File: src/rtl/ahb_pkg.sv
// Shared AHB-Lite constants: transfer types, response codes and the
// default-slave state encoding.
package ahb_pkg;

    localparam logic [1:0] HTRANS_IDLE   = 2'b00;
    localparam logic [1:0] HTRANS_BUSY   = 2'b01;
    localparam logic [1:0] HTRANS_NONSEQ = 2'b10;
    localparam logic [1:0] HTRANS_SEQ    = 2'b11;

    localparam logic HRESP_OKAY  = 1'b0;
    localparam logic HRESP_ERROR = 1'b1;

    localparam logic [1:0] DS_OKAY = 2'd0;
    localparam logic [1:0] DS_ERR1 = 2'd1;
    localparam logic [1:0] DS_ERR2 = 2'd2;

    // NONSEQ and SEQ are the only transfer types that demand a response.
    function automatic logic trans_active(input logic [1:0] trans);
        return (trans == HTRANS_NONSEQ) || (trans == HTRANS_SEQ);
    endfunction

endpackage

File: src/rtl/ahb_default_slave.sv
// Default slave for unmapped address space: two-cycle ERROR response for
// active transfers, zero-wait OKAY otherwise, plus a saturating error count.
module ahb_default_slave
    import ahb_pkg::*;
(
    input  logic       clk,
    input  logic       rst,
    input  logic       hready,
    input  logic       dec_default,
    input  logic [1:0] trans,
    output logic       ready_out,
    output logic       resp_out,
    output logic [7:0] err_cnt
);

    logic [1:0] state;
    logic [1:0] state_nxt;
    logic       err_go;

    assign err_go = dec_default && trans_active(trans);

    always_comb begin
        state_nxt = state;
        case (state)
            DS_OKAY: if (hready && err_go) state_nxt = DS_ERR1;
            DS_ERR1: state_nxt = DS_ERR2;
            DS_ERR2: state_nxt = err_go ? DS_ERR1 : DS_OKAY;
            default: state_nxt = DS_OKAY;
        endcase
    end

    always_ff @(posedge clk or posedge rst) begin
        if (rst) begin
            state   <= DS_OKAY;
            err_cnt <= '0;
        end else begin
            state <= state_nxt;
            if (state_nxt == DS_ERR1 && state != DS_ERR1 && err_cnt != 8'hFF)
                err_cnt <= err_cnt + 8'd1;
        end
    end

    assign ready_out = (state != DS_ERR1);
    assign resp_out  = (state == DS_OKAY) ? HRESP_OKAY : HRESP_ERROR;

endmodule

File: src/rtl/ahb_decoder_mux.sv
// AHB-Lite address decoder and slave-to-master response multiplexer with
// an internal default slave for unmapped space.
module ahb_decoder_mux
    import ahb_pkg::*;
#(
    parameter int unsigned           NUM_SLV  = 4,
    parameter int unsigned           DATA_W   = 32,
    parameter logic [NUM_SLV*32-1:0] SLV_BASE = {32'h4000_0000, 32'h3000_0000,
                                                 32'h2000_0000, 32'h1000_0000},
    parameter logic [NUM_SLV*32-1:0] SLV_MASK = {4{32'hF000_0000}}
) (
    input  logic                      H_clk,
    input  logic                      H_rst,
    input  logic [31:0]               H_addr,
    input  logic [1:0]                H_trans,
    output logic [NUM_SLV-1:0]        hsel,
    input  logic [NUM_SLV*DATA_W-1:0] s_rdata,
    input  logic [NUM_SLV-1:0]        s_readyout,
    input  logic [NUM_SLV-1:0]        s_resp,
    output logic [DATA_W-1:0]         H_rdata,
    output logic                      H_ready,
    output logic                      H_resp,
    output logic [7:0]                dec_err_cnt
);

    logic              dec_hit;
    logic [3:0]        dec_idx;
    logic              sel_def;
    logic [3:0]        sel_idx;
    logic [DATA_W-1:0] slv_rdata;
    logic              slv_ready;
    logic              slv_resp;
    logic              ds_ready;
    logic              ds_resp;

    // First match scanning upward gives lowest-index priority on overlap.
    always_comb begin
        dec_hit = 1'b0;
        dec_idx = '0;
        hsel    = '0;
        for (int unsigned i = 0; i < NUM_SLV; i++) begin
            if (!dec_hit &&
                ((H_addr & SLV_MASK[i*32 +: 32]) ==
                 (SLV_BASE[i*32 +: 32] & SLV_MASK[i*32 +: 32]))) begin
                dec_hit = 1'b1;
                dec_idx = i[3:0];
                hsel[i] = 1'b1;
            end
        end
    end

    always_ff @(posedge H_clk or posedge H_rst) begin
        if (H_rst) begin
            sel_def <= 1'b1;
            sel_idx <= '0;
        end else if (H_ready) begin
            sel_def <= !dec_hit;
            sel_idx <= dec_idx;
        end
    end

    always_comb begin
        slv_rdata = '0;
        slv_ready = 1'b1;
        slv_resp  = HRESP_OKAY;
        for (int unsigned i = 0; i < NUM_SLV; i++) begin
            if (sel_idx == i[3:0]) begin
                slv_rdata = s_rdata[i*DATA_W +: DATA_W];
                slv_ready = s_readyout[i];
                slv_resp  = s_resp[i];
            end
        end
    end

    assign H_rdata = sel_def ? '0       : slv_rdata;
    assign H_ready = sel_def ? ds_ready : slv_ready;
    assign H_resp  = sel_def ? ds_resp  : slv_resp;

    ahb_default_slave u_default_slave (
        .clk         (H_clk),
        .rst         (H_rst),
        .hready      (H_ready),
        .dec_default (!dec_hit),
        .trans       (H_trans),
        .ready_out   (ds_ready),
        .resp_out    (ds_resp),
        .err_cnt     (dec_err_cnt)
    );

endmodule
File: config.mk
export PLATFORM = ihp-sg13g2
export DESIGN_NAME = ahb_decoder_mux
export DESIGN_NICKNAME = d
export VERILOG_FILES = /design/src/rtl/ahb_pkg.sv /design/src/rtl/ahb_default_slave.sv /design/src/rtl/ahb_decoder_mux.sv
export SDC_FILE = /design/constraint.sdc
export NUM_CORES = 1
export LEC_CHECK = 0
export BUFFER_PORTS_ARGS = -buffer_cell sg13g2_buf_2
export CAP_MARGIN = 20
export CORE_MARGIN = 22
export CORE_UTILIZATION = 37
export CTS_CLUSTER_DIAMETER = 40
export DETAILED_ROUTE_END_ITERATION = 10
export PLACE_DENSITY = 0.91
export SYNTH_ARGS = -nofsm -noshare
export SYNTH_HDL_FRONTEND = slang
export SYNTH_SLANG_ARGS = --single-unit
File: constraint.sdc
create_clock -name H_clk -period 1.5 [get_ports H_clk]
set_input_delay 0.15 -clock H_clk [delete_from_list [all_inputs] [get_ports H_clk]]
set_output_delay 0.15 -clock H_clk [all_outputs]
set_load 0.01 [all_outputs]
After elaboration in Yosys (flattened, before gate mapping)
Cells that the tools add are included.
{"block": "totals", "out_inout_bits": 46, "input_bits": 172, "reg_bits": 15, "word_cells": 62}
{"block": "classes", "n_addsub": 1, "n_reduce_logical": 14, "eq_ne": 14, "mux": 29}
{"op": "two-way mux 32 bit", "n": 5}
{"op": "two-way mux 1 bit", "n": 20}
{"op": "== test 4 x 2 -> 1 bit, second input constant", "n": 4}
{"op": "adder 8 x 1 -> 8 bit, second input constant", "n": 1}
{"op": "== test 4 x 1 -> 1 bit, second input constant", "n": 2}
{"op": "!= test 8 bit, second input constant", "n": 1}
{"op": "logical AND 1 bit", "n": 7}
{"op": "== test 2 bit, second input constant", "n": 3}
{"op": "one-hot mux 2 bit (3 select lines)", "n": 1}
{"op": "== test 2 x 1 -> 1 bit, second input constant", "n": 2}
{"op": "== test 4 x 3 -> 1 bit, second input constant", "n": 1}
{"op": "logical NOT 1 bit", "n": 4}
{"op": "logical NOT 4 bit", "n": 1}
{"op": "two-way mux 2 bit", "n": 2}
{"op": "two-way mux 4 bit", "n": 1}
{"op": "logical NOT 2 bit", "n": 1}
{"op": "!= test 2 x 1 -> 1 bit, second input constant", "n": 1}
{"op": "logical OR 1 bit", "n": 1}

Longest topological paths before layout
Gate-level depths: netlist (run 1).
{"block": "depth", "depth_word": 19, "ltp_mapped": 7, "ltp_nobuf": 5}

Hierarchy
A second synthesis (run 1) with hierarchy kept.
{"block": "hier_totals", "hier_cells": 158, "hier_area_um2": 2959.2}
{"mod": "ahb_decoder_mux", "area_per_inst_um2": 2097.4, "cells_each": 108, "instances": 1}
{"mod": "ahb_default_slave", "area_per_inst_um2": 861.8, "cells_each": 50, "instances": 1}

Least setup slack after synthesis (run 1)
Ideal clock, no wire load.
{"block": "synth_path", "path_kind": "register -> register", "from": "register sel_idx[0]", "to": "register u_default_slave.err_cnt[6]", "stages_incl_launch_ff": 8, "setup_ns": 0.119, "arrival_ns": 1.099, "required_ns": 1.381, "synth_period_minus_slack_ns": 1.218, "path_buffers": 2, "setup_slack_ns": 0.282, "path_cell_list": "dfrbpq_1 -> buf_16 -> mux2_1 -> a22oi_1 -> a221oi_1 -> buf_2 -> nand4_1 -> mux2_1"}
{"block": "synth_via", "elab_chain_len": 12}
{"item": "start: declaration", "line": "ahb_decoder_mux.sv:29", "source": "logic [3:0] sel_idx;"}
{"item": "start signal: assignment", "line": "ahb_decoder_mux.sv:58", "source": "sel_idx <= dec_idx;"}
{"item": "logical NOT 4 bit", "line": "ahb_decoder_mux.sv:67", "source": "if (sel_idx == i[3:0]) begin"}
{"item": "two-way mux 1 bit (3 in a row)", "line": "ahb_decoder_mux.sv:67"}
{"item": "two-way mux 1 bit *", "line": "ahb_decoder_mux.sv:67"}
{"item": "two-way mux 1 bit *", "line": "ahb_decoder_mux.sv:76", "source": "assign H_ready = sel_def ? ds_ready : slv_ready;"}
{"item": "logical AND 1 bit *", "line": "ahb_default_slave.sv:25", "source": "DS_OKAY: if (hready && err_go) state_nxt = DS_ERR1;"}
{"item": "two-way mux 2 bit *", "line": "ahb_default_slave.sv:25"}
{"item": "one-hot mux 2 bit (3 select lines) *", "line": "ahb_default_slave.sv:24", "source": "case (state)"}
{"item": "named net u_default_slave.state_nxt[0]", "line": "ahb_default_slave.sv:17", "source": "logic [1:0] state_nxt;"}
{"item": "== test 2 x 1 -> 1 bit *", "line": "ahb_default_slave.sv:38", "source": "if (state_nxt == DS_ERR1 && state != DS_ERR1 && err_cnt != 8'hFF)"}
{"item": "logical AND 1 bit * (2 in a row)", "line": "ahb_default_slave.sv:38"}
{"item": "end signal: assignment", "line": "ahb_default_slave.sv:39", "source": "err_cnt <= err_cnt + 8'd1;"}
{"item": "end: declaration", "line": "ahb_default_slave.sv:13", "source": "output logic [7:0] err_cnt"}
The timed path passes the listed nets; every way through them passes the cells marked *.
A chain may end at the register's enable or synchronous reset.

Final worst setup path (run 1)
{"block": "layout_path", "from": "register sel_idx[1]", "to": "output port H_rdata[18]"}
{"block": "layout_via", "elab_chain_len": 6}
{"item": "logical NOT 4 bit", "line": "ahb_decoder_mux.sv:67"}
{"item": "two-way mux 32 bit (3 in a row)", "line": "ahb_decoder_mux.sv:67"}
{"item": "two-way mux 32 bit *", "line": "ahb_decoder_mux.sv:67"}
{"item": "two-way mux 32 bit *", "line": "ahb_decoder_mux.sv:75", "source": "assign H_rdata = sel_def ? '0 : slv_rdata;"}
{"item": "end: declaration", "line": "ahb_decoder_mux.sv:20", "source": "output logic [DATA_W-1:0] H_rdata,"}
Every way passes the cells marked *; elsewhere a longest branch is shown, timed or not.

==> results of run 1 <==
==> cells in the final DEF, fill, tap and decap left out, types with 5 or more instances in the layout <==
cell type / synthesis / layout
inv_1: 5 / 6
and2_1: 35 / 35
mux2_1: 5 / 5
dfrbpq_1: 13 / 13
nand2_1: 6 / 6
mux4_1: 33 / 33
nor2_1: 8 / 8
xnor2_1: 6 / 6
buf_1: 9 / 13
buf_2: 3 / 192
==> final cells by class <==
class                      instances  area (um2)
clock inverter                     1        5.44
inverter                           5        27.2
sequential                        13         637
fill                             410        3040
timing repair buffer             206        1850
multi-input combinational        115        2080
clock buffer                       3        43.5
==> worst max-delay path, cell delays in order (launching register included) <==
cell and delay, ps:
dfrbpq_1 260, buf_2 190, buf_4 200, mux4_1 270, and2_1 90, buf_2 80
==> kinds of logic after synthesis <==
group           Yosys count
compound gates            9
buf+inv                  19
simple gates             62
mux                      38
xor+xnor                  6
flops                    13
==> flip-flops by register name, summed over array words and instances (netlist names) <==
| name | flops |
|---|---|
| u_default_slave.err_cnt | 8 |
| sel_def | 1 |
| sel_idx | 2 |
| u_default_slave.state | 2 |
==> cells in the mapped netlist (all sizes together) <==
cell type,count,share of area
mux4,33,0.43
o21ai,4,0.013
xnor2,6,0.030
nand4,3,0.011
nor2b,2,0.0063
and4,1,0.0050
a221oi,1,0.0050
mux2,5,0.031
nand3,4,0.013
and2,35,0.11
nand2,6,0.015
a21o,1,0.0044
inv,5,0.0094
buf,14,0.053
a21oi,2,0.0063
nand2b,1,0.0031
and3,1,0.0044
nor2,8,0.020
a22oi,1,0.0037
dfrbpq,13,0.22
or2,1,0.0031
==> through the flow <==
stage               area, um2  utilization  setup WS [ps]
global placement         4580        0.597            201
detailed placement       4580        0.597            193
floorplan                2900            -            282
finish                   4640        0.605           78.6
CTS                      4630        0.603           3.21
global route             4640        0.605           8.52
==> layer usage <==
layer / global-route usage / routed length (um)
Metal4: 0 / 162
Metal3: 0.136 / 5440
Metal5: 0 / 0
Metal2: 0.210 / 5990
==> worst paths after layout <==
kind                       slack, ps                         end  depth (start not counted)                     start
setup / recovery                  80                 H_rdata[18]                          5                sel_idx[1]
hold reg to reg                  300    u_default_slave.state[1]                          1  u_default_slave.state[1]
min in group asynchronous        290    u_default_slave.state[0]                          2                     H_rst
hold / removal                   270                  sel_idx[0]                          3                H_addr[28]
max in group asynchronous        910  u_default_slave.err_cnt[6]                          3                     H_rst
setup reg to reg                 180  u_default_slave.err_cnt[4]                          6                sel_idx[0]
==> power breakdown <==
part / internal, mW / total [mW] / switching (mW)
clock network: 0.0757 / 0.147 / 0.0707
registers: 0.629 / 0.713 / 0.0844
logic: 1.15 / 1.93 / 0.776
==> parameters.txt, run 1 <==
Parameter                              Value

STA
  Worst Hold Margin ... 269 ps
  Top achievable clock speed ... 0.704 GHz
  Total Neg Setup Slack ... 0 ps
  Setup Skew ... 2.18 ps
  Number of max-slew violations in the final report ... 0
  Final setup violation count ... 0
  Number of max-fanout violations in the final report ... 0
  Period minus WS final ... 1420 ps
  Worst slew margin ... 0.905
  Worst-margin pin slew ... 238 ps
  Final-report hold violation count ... 0
  Ratio of final minimum period to clock period ... 0.948
  Unrepaired setup endpoints after global routing ... no

Floorplanning
  Standard cell core area ... 7680 um2
  Well tap count ... 0
  DIE AREA ... 17,500 um2
  Count of boundary I/O pins ... 218
  Die Height ... 132 um
  Die X-Extent ... 132 um
  Number of rows in the core area ... 23
  Starting density of the core ... 0.377

Clocking
  Clock transition at the register clock pins on the worst setup and hold paths after CTS ... 50 ps
  Number of H-tree levels ... 1
  CTS tree ... done
  Longest Clk Path Bufs ... 2
  CTS Root Cell ... buf_4
  Clock latency of the later-clocked register in the worst-skew pair ... 170 ps
  Sinks on Clock Net ... 13
  Count of hold buffers inserted by post-cts repair ... 0
  Number of setup buffers added after CTS ... 0
  Count of instances resized after the clock tree is built ... 0
  Number of buffers added by the clock tree synthesis step ... 3

Logic synthesis
  Share of the synthesized area in compound gates (AO/OA/AOI/OAI) ... 0.0319
  Distinct cells, synth ... 24
  Xor/xnor cell area share of the yosys netlist ... 0.0301
  Multiplexer fraction of the synthesized cell area ... 0.466
  FF+latch count, synth ... 13
  Net count of the mapped netlist ... 319
  Post-synthesis share of cell area spent on and, or, nand and nor gates ... 0.190
  Gate Count Post-Synth ... 147
  Yosys warning count ... 1
  Combined area of all synthesized cells ... 2900 um2
  Mean instance size in the synthesized netlist ... 19.7 um2
  Sequential area share after synthesis ... 0.220
  Largest family of logic cells by synthesized area ... multiplexers

GRT
  Tot GR Track Use ... 0.0843
  Global-route wire length before repair ... 15.7 mm
  Number of antenna violations at the first check in global routing ... 0
  Pin count of the biggest net entering global routing ... 9
  Total global routing overflow ... 0
  Via count of the first global-routing pass ... 1,833

Routing
  Drt first-iter violations ... 79
  Total iterations of the first detailed-routing run ... 4
  Routed Wire Length ... 11.6 mm
  DR vias/cell ... 5.40
  Post-DR wirelength/cell ... 33.8 um
  Residual DRC ... 0
  Number of antenna-violating nets in the routed design ... 0
  Total via count in the routed design ... 1,852

Worst setup path
  Data arrival, critical path ... 1270 ps
  CP endpoint kind ... output pin
  Critical Path RT ... 1350 ps
  Biggest fanout along the worst timing path ... 8
  Critical path start-end classification ... flip-flop to output pin
  Type of element launching the critical path ... flip-flop

Power and ir drop
  Total power density per cell area ... 600 nW/um2
  Peak ir drop on the vdd network ... 7280 uV
  Overall power consumption ... 2.79 mW
  P_leak ... 225 nW

Status
  Run status ... completed

Final layout
  Share of layout cells above drive strength 1 ... 0.571
  Synth-to-layout area growth ... 60.3%
  Inserted Diodes ... 0
  Number of standard cells in the final layout excluding fillers ... 343
  Final-stage net count ... 516

Run
  Max-cap check violation count ... 0

Place
  Placed wire-length estimate after detailed placement ... 10.7 mm
  Count of buffers from port buffering ... 188
  Global placer's final weighted congestion ... 0.677
  Cell count after placement ... 339

Worst hold path
  Type of the tightest min-delay check ... input port to flip-flop
Note: power is estimated with default switching activity, not from simulation.
==> inputs of run 2 (changes only) <==
--- a/config.mk
+++ b/config.mk
@@ -11,7 +11,10 @@
 export CORE_UTILIZATION = 37
 export CTS_CLUSTER_DIAMETER = 40
 export DETAILED_ROUTE_END_ITERATION = 10
-export PLACE_DENSITY = 0.91
+export HOLD_SLACK_MARGIN = 0.15
+export PLACE_DENSITY = 0.9
+export SLEW_MARGIN = 25
 export SYNTH_ARGS = -nofsm -noshare
 export SYNTH_HDL_FRONTEND = slang
+export SYNTH_HIERARCHICAL = 1
 export SYNTH_SLANG_ARGS = --single-unit
==> parameters.txt, run 2 <==
Parameter                              Value

Final layout
  Synth-to-layout area growth ... 61.1% (was 60.3%)
  Multi-input gate area ... 2150 um2 (was 2080 um2)
  Number of filler cells placed in the layout ... 418 (was 410)
  Commonest non-fill, non-tap cell in the layout ... buf_2 (unchanged)
  Largest registers in the final layout ... u_default_slave/err_cnt x8, sel_idx x2, u_default_slave/state x2 (was u_default_slave.err_cnt x8, sel_idx x2, u_default_slave.state x2)
  Reg area ... 637 um2 (unchanged)
  Inserted Diodes ... 0 (unchanged)
  Register ranked first by flip-flop count ... u_default_slave/err_cnt (was u_default_slave.err_cnt)
  Max FFs per register ... 8 (unchanged)
  Commonest cells after routing, fill and taps aside ... 191 x buf_2, 35 x and2_1, 33 x mux4_1, 16 x buf_1, 13 x dfrbpq_1 (was 192 x buf_2, 35 x and2_1, 33 x mux4_1, 13 x buf_1, 13 x dfrbpq_1)
  Share of layout cells above drive strength 1 ... 0.552 (was 0.571)
  Post-Route Utilization ... 0.614 (was 0.605)
  Final-stage net count ... 532 (was 516)

Floorplanning
  DIE AREA ... 17,800 um2 (was 17,500 um2)
  Die X-Extent ... 133 um (was 132 um)
  Standard cell core area ... 7760 um2 (was 7680 um2)
  Well tap count ... 0 (unchanged)
  Die Height ... 133 um (was 132 um)
  Number of rows in the core area ... 23 (unchanged)
  Starting density of the core ... 0.381 (was 0.377)
  Count of boundary I/O pins ... 218 (unchanged)

Worst setup path
  Critical path start-end classification ... flip-flop to output pin (unchanged)
  Worst R2R Setup Slack ... 200 ps (was 180 ps)
  Biggest fanout along the worst timing path ... 8 (unchanged)
  Type of element launching the critical path ... flip-flop (unchanged)
  CP delay by family, top ... buffers and inverters (unchanged)
  CP endpoint kind ... output pin (unchanged)
  Data arrival, critical path ... 1220 ps (was 1270 ps)
  Buffers and inverters on the worst path ... 3 (unchanged)
  Beginning of the critical path ... sel_idx[1] (unchanged)
  Worst-path cell with the longest stage delay ... mux4_1 (unchanged)
  Cells traversed along the worst timing path ... buf_2, buf_2, mux4_1, and2_1, buf_2 (was buf_2, buf_4, mux4_1, and2_1, buf_2)
  Delay of the slowest cell on the worst path ... 270 ps (about the same)
  Worst reg2reg path depth ... 8 (was 6)
  End of the worst register-to-register path ... u_default_slave/err_cnt[1] (was u_default_slave.err_cnt[4])
  Critical Path RT ... 1350 ps (about the same)
  Crit path top cell by count ... buf_2 (unchanged)
  Startpoint of the worst register-to-register path ... sel_def (was sel_idx[0])

Logic synthesis
  Area contributors post-synth ... mux4_1 42%, dfrbpq_1 22%, and2_1 11% (was mux4_1 43%, dfrbpq_1 22%, and2_1 11%)
  Gate Count Post-Synth ... 158 (was 147)
  Yosys warning count ... 4 (was 1)
  Cell taking the most area after synthesis ... mux4_1 (unchanged)
  Sequential area share after synthesis ... 0.215 (was 0.220)
  Most frequent cell after synthesis ... and2_1 (unchanged)
  Leading register cell type out of synthesis ... dfrbpq_1 (unchanged)
  Fraction of synthesized cell area taken by the top area cell type ... 0.425 (was 0.434)
  FF+latch count, synth ... 13 (unchanged)
  Net count of the mapped netlist ... 330 (was 319)
  Ranking of synthesized cells by instance count ... 35 x and2_1, 33 x mux4_1, 13 x dfrbpq_1 (unchanged)
  Mean instance size in the synthesized netlist ... 18.7 um2 (was 19.7 um2)
  Distinct cells, synth ... 26 (was 24)
  Combined area of all synthesized cells ... 2960 um2 (was 2900 um2)

Status
  Run status ... completed (unchanged)

Clocking
  CTS Root Cell ... buf_4 (unchanged)
  Longest Clk Path Bufs ... 2 (unchanged)
  Number of buffers added by the clock tree synthesis step ... 3 (unchanged)
  Number of setup buffers added after CTS ... 0 (unchanged)
  Count of hold buffers inserted by post-cts repair ... 0 (unchanged)
  Number of H-tree levels ... 1 (unchanged)
  Sinks on Clock Net ... 13 (unchanged)
  Count of instances resized after the clock tree is built ... 1 (was 0)
  Clock latency of the later-clocked register in the worst-skew pair ... 170 ps (about the same)
  CTS tree ... done (unchanged)
  Clock transition at the register clock pins on the worst setup and hold paths after CTS ... 50 ps (about the same)

GRT
  Tot GR Track Use ... 0.0874 (was 0.0843)
  Pin count of the biggest net entering global routing ... 9 (unchanged)
  Via count of the first global-routing pass ... 1,956 (was 1,833)
  Total global routing overflow ... 0 (unchanged)
  Global-route wire length before repair ... 16.4 mm (was 15.7 mm)
  Number of antenna violations at the first check in global routing ... 0 (unchanged)

STA
  Top achievable clock speed ... 0.729 GHz (was 0.704 GHz)
  Unrepaired setup endpoints after global routing ... no (unchanged)
  Final setup violation count ... 0 (unchanged)
  Setup Skew ... 2.79 ps (was 2.18 ps)
  Ratio of final minimum period to clock period ... 0.914 (was 0.948)
  Final-report hold violation count ... 0 (unchanged)
  Total Neg Setup Slack ... 0 ps (unchanged)
  Worst slew margin ... 0.898 (was 0.905)
  Period minus WS final ... 1370 ps (was 1420 ps)
  Worst-margin pin slew ... 255 ps (was 238 ps)
  Number of max-slew violations in the final report ... 0 (unchanged)
  Number of max-fanout violations in the final report ... 0 (unchanged)

Worst hold path
  Type of the tightest min-delay check ... input port to flip-flop (unchanged)
  Number of cells on the worst hold path ... 3 (unchanged)
  Hold worst-path end ... u_default_slave/state[0] (was sel_idx[0])
  Hold_sp ... H_trans[1] (was H_addr[28])

Power and ir drop
  Peak ir drop on the vdd network ... 6580 uV (was 7280 uV)
  Total power density per cell area ... 605 nW/um2 (was 600 nW/um2)
  P_leak ... 223 nW (was 225 nW)

Routing
  Post-DR wirelength/cell ... 34.3 um (was 33.8 um)
  Metal4 Wirelength ... 284 um (was 162 um)
  Residual DRC ... 0 (unchanged)
  Wl on Metal2 ... 6.55 mm (was 5.99 mm)
  Number of antenna-violating nets in the routed design ... 0 (unchanged)
  Drt first-iter violations ... 102 (was 79)
  Total via count in the routed design ... 1,956 (was 1,852)
  Metal3 WL ... 5.46 mm (was 5.44 mm)
  Top Layer Used ... Metal4 (unchanged)
  Routed Wire Length ... 12.3 mm (was 11.6 mm)
  Total iterations of the first detailed-routing run ... 4 (unchanged)
  DR vias/cell ... 5.45 (was 5.40)

Place
  Count of buffers from port buffering ... 188 (unchanged)
  Placed wire-length estimate after detailed placement ... 11.3 mm (was 10.7 mm)
  Global placer's final weighted congestion ... 0.643 (was 0.677)

Run
  Max-cap check violation count ... 0 (unchanged)
run 2: logic make-up after synthesis:
logic type,synth area share
buf+inv,0.0570
flops,0.215
xor+xnor,0.00491
simple gates,0.223
compound gates,0.0325
mux,0.468
run 2: area by class of cell:
cell class | instances | share of cell area
sequential | 13 | 0.134
clock buffer | 3 | 0.00914
inverter | 9 | 0.0103
clock inverter | 1 | 0.00114
multi-input combinational | 124 | 0.452
timing repair buffer | 209 | 0.394
run 2: metrics by stage:
step / setup slack, ps / instance area [um2] / total power, mW / instances / hold WS, ps
floorplan: 110 / 2960 / 2.03 / 158 / 260
global placement: 204 / 4700 / 2.68 / 355 / 281
detailed placement: 196 / 4700 / 2.74 / 355 / 295
CTS: 3.84 / 4750 / 2.89 / 359 / 173
global route: 72.2 / 4770 / 3.04 / 359 / 184
finish: 129 / 4770 / 2.88 / 359 / 177
run 2: worst reg2reg max path, stage delays in order (launching register included):
cell	delay, ps
dfrbpq_1	250
nor2b_1	130
a22oi_1	130
o21ai_1	90
nor2_1	80
buf_1	90
nor3_1	200
nor2b_1	150
a21oi_1	70
run 2: per-layer routing:
layer	GRT usage	vias up
Metal1	-	1037
Metal2	0.228	869
Metal3	0.134	50
Metal4	0	0
Metal5	0	-
run 2: worst max-delay path by stage:
stage / slack [ps] / cells after the start / endpoint
final: 130 / 5 / H_rdata[15]
after global routing: 70 / 5 / H_rdata[15]
after CTS: 4 / 5 / H_rdata[6]
after detailed placement: 200 / 5 / H_rdata[13]
after global placement: 200 / 5 / H_rdata[0]
after floorplan: 110 / 8 / u_default_slave/err_cnt[5]
run 2: power by group:
group          internal (mW)  switching (mW)
clock network         0.0757          0.0710
logic                   1.19           0.823
registers              0.640          0.0871
total                   1.90           0.981
==> inputs of run 3 (changes only) <==
--- a/config.mk
+++ b/config.mk
@@ -7,12 +7,15 @@
 export LEC_CHECK = 0
 export BUFFER_PORTS_ARGS = -buffer_cell sg13g2_buf_2
 export CAP_MARGIN = 20
+export CELL_PAD_IN_SITES_DETAIL_PLACEMENT = 1
+export CELL_PAD_IN_SITES_GLOBAL_PLACEMENT = 1
 export CORE_MARGIN = 22
-export CORE_UTILIZATION = 37
+export CORE_UTILIZATION = 25
 export CTS_CLUSTER_DIAMETER = 40
 export DETAILED_ROUTE_END_ITERATION = 10
 export HOLD_SLACK_MARGIN = 0.15
-export PLACE_DENSITY = 0.9
+export PLACE_DENSITY = 0.89
+export SETUP_SLACK_MARGIN = 0.2
 export SLEW_MARGIN = 25
 export SYNTH_ARGS = -nofsm -noshare
 export SYNTH_HDL_FRONTEND = slang
==> parameters.txt, run 3 (synthesis results as in run 2) <==
Parameter                              Value

Status
  Run status ... completed (unchanged)

Worst setup path
  Critical path start-end classification ... flip-flop to flip-flop (was flip-flop to output pin)
  Critical Path RT ... 1550 ps (was 1350 ps)
  Startpoint of the worst register-to-register path ... sel_idx[1] (was sel_def)
  Data arrival, critical path ... 1310 ps (was 1220 ps)
  Biggest fanout along the worst timing path ... 5 (was 8)
  Type of element launching the critical path ... flip-flop (unchanged)
  CP endpoint kind ... flip-flop (was output pin)
  Beginning of the critical path ... sel_idx[1] (unchanged)

GRT
  Via count of the first global-routing pass ... 2,078 (was 1,956)
  Global-route wire length before repair ... 18.0 mm (was 16.4 mm)
  Total global routing overflow ... 0 (unchanged)
  Number of antenna violations at the first check in global routing ... 0 (unchanged)
  Tot GR Track Use ... 0.0713 (was 0.0874)
  Pin count of the biggest net entering global routing ... 9 (unchanged)

Clocking
  Number of buffers added by the clock tree synthesis step ... 3 (unchanged)
  CTS tree ... done (unchanged)
  Clock transition at the register clock pins on the worst setup and hold paths after CTS ... 50 ps (about the same)
  Sinks on Clock Net ... 13 (unchanged)
  Count of hold buffers inserted by post-cts repair ... 0 (unchanged)
  Clock latency of the later-clocked register in the worst-skew pair ... 170 ps (about the same)
  CTS Root Cell ... buf_4 (unchanged)
  Number of H-tree levels ... 1 (unchanged)
  Longest Clk Path Bufs ... 2 (unchanged)

Routing
  Routed Wire Length ... 13.1 mm (was 12.3 mm)
  Total via count in the routed design ... 1,966 (was 1,956)
  Wl on Metal2 ... 6.76 mm (was 6.55 mm)
  Residual DRC ... 0 (unchanged)
  Number of antenna-violating nets in the routed design ... 0 (unchanged)
  Metal4 Wirelength ... 70 um (was 284 um)
  Total iterations of the first detailed-routing run ... 5 (was 4)
  Post-DR wirelength/cell ... 35.7 um (was 34.3 um)
  Drt first-iter violations ... 63 (was 102)
  DR vias/cell ... 5.37 (was 5.45)
  Metal3 WL ... 6.24 mm (was 5.46 mm)

Final layout
  Commonest cells after routing, fill and taps aside ... 197 x buf_2, 35 x and2_1, 33 x mux4_1, 12 x buf_1, 11 x dfrbpq_1 (was 191 x buf_2, 35 x and2_1, 33 x mux4_1, 16 x buf_1, 13 x dfrbpq_1)
  Number of filler cells placed in the layout ... 849 (was 418)
  Max FFs per register ... 8 (unchanged)
  Largest registers in the final layout ... u_default_slave/err_cnt x8, sel_idx x2, u_default_slave/state x2 (unchanged)
  Share of layout cells above drive strength 1 ... 0.587 (was 0.552)
  Inserted Diodes ... 0 (unchanged)
  Commonest non-fill, non-tap cell in the layout ... buf_2 (unchanged)
  Register ranked first by flip-flop count ... u_default_slave/err_cnt (unchanged)
  Final-stage net count ... 539 (was 532)
  Synth-to-layout area growth ... 66.0% (was 61.1%)

Floorplanning
  DIE AREA ... 23,300 um2 (was 17,800 um2)
  Standard cell core area ... 11,500 um2 (was 7760 um2)
  Well tap count ... 0 (unchanged)
  Number of rows in the core area ... 28 (was 23)
  Die X-Extent ... 153 um (was 133 um)
  Starting density of the core ... 0.258 (was 0.381)
  Count of boundary I/O pins ... 218 (unchanged)
  Die Height ... 153 um (was 133 um)

Power and ir drop
  Power spent charging and discharging nets ... 1.02 mW (was 981 uW)
  Combinational share of power ... 0.708 (was 0.697)
  Peak ir drop on the vdd network ... 5960 uV (was 6580 uV)
  Total power density per cell area ... 611 nW/um2 (was 605 nW/um2)
  Switch share ... 0.339 (was 0.340)
  Cell internal power dissipation ... 1.98 mW (was 1.90 mW)
  Clock share of power ... 0.048 (was 0.051)
  P_leak ... 408 nW (was 223 nW)
  Overall power consumption ... 3.00 mW (was 2.88 mW)
  Sequential fraction of design power ... 0.244 (was 0.252)

Place
  Count of buffers from port buffering ... 188 (unchanged)
  Placed wire-length estimate after detailed placement ... 12.0 mm (was 11.3 mm)
  Global placer's final weighted congestion ... 0.658 (was 0.643)

Run
  Max-cap check violation count ... 0 (unchanged)

STA
  Period minus WS final ... 1250 ps (was 1370 ps)
  Worst slew margin ... 0.932 (was 0.898)
  Setup Skew ... 0.577 ps (was 2.79 ps)
  Final-report hold violation count ... 0 (unchanged)
  Unrepaired setup endpoints after global routing ... yes (was no)
  Worst-margin pin slew ... 171 ps (was 255 ps)
  Ratio of final minimum period to clock period ... 0.835 (was 0.914)
  Number of max-slew violations in the final report ... 0 (unchanged)
  Top achievable clock speed ... 0.798 GHz (was 0.729 GHz)
  Total Neg Setup Slack ... 0 ps (unchanged)
  Final setup violation count ... 0 (unchanged)
  Number of max-fanout violations in the final report ... 0 (unchanged)

Worst hold path
  Hold_sp ... H_trans[1] (unchanged)
  Type of the tightest min-delay check ... input port to flip-flop (unchanged)
## run 3: cell types whose count changed in the layout (fill, tap and decap cells not counted), sizes merged
cell	delta
buf	+7
## run 3: worst paths after layout
path	endpoint	slack [ps]	cells past startpoint
setup / recovery	u_default_slave/err_cnt[4]	250	9
hold / removal	u_default_slave/state[0]	170	3
setup reg to reg	u_default_slave/err_cnt[4]	250	9
hold reg to reg	u_default_slave/state[1]	320	2
max in group asynchronous	u_default_slave/err_cnt[4]	960	3
min in group asynchronous	sel_def	240	2
## run 3: critical path, stage by stage (launching register included)
cell      delay [ps]
dfrbpq_2         210
mux2_1           140
a22oi_1          100
o21ai_1           90
nor2_2            80
nor4_2           190
buf_2            140
buf_8             80
a21oi_2           50
nor2_1            60
## run 3: layout make-up
cell class,count,area (um2),area share
multi-input combinational,124,2170,0.442
clock buffer,3,43.5,0.00887
inverter,9,49.0,0.00997
clock inverter,1,5.44,0.00111
timing repair buffer,216,2000,0.408
sequential,13,640,0.130
## run 3: power by group through the flow
stage | registers [mW] | clock network [mW] | logic [mW]
finish | 0.733 | 0.144 | 2.13
detailed placement | 0.742 | 0 | 2.03
floorplan | 0.716 | 0 | 1.32
CTS | 0.738 | 0.149 | 2.07
global route | 0.749 | 0.159 | 2.27
global placement | 0.733 | 0 | 1.98
## run 3: timing repair
item                       4_1_cts  5_1_grt
pin swaps                        0        4
setup endpoints to repair       31       29
setup buffers                    0        7
gates resized for setup         15       11
## run 3: through the flow
| stage | setup slack [ps] | area [um2] | instances | hold slack, ps | utilization |
|---|---|---|---|---|---|
| after floorplan | 172 | 2970 | 158 | 260 | - |
| after global placement | 182 | 4710 | 355 | 289 | 0.410 |
| after detailed placement | 159 | 4710 | 355 | 306 | 0.410 |
| after CTS | 167 | 4800 | 359 | 165 | 0.418 |
| after global routing | 142 | 4910 | 366 | 170 | 0.428 |
| final | 247 | 4910 | 366 | 167 | 0.428 |
## run 3: layer usage
metal / share of wire / vias up / global-route usage
Metal5: 0 / - / 0
Metal4: 0.0054 / 0 / 0
Metal3: 0.48 / 16 / 0.120
Metal2: 0.52 / 902 / 0.171
Metal1: - / 1048 / -
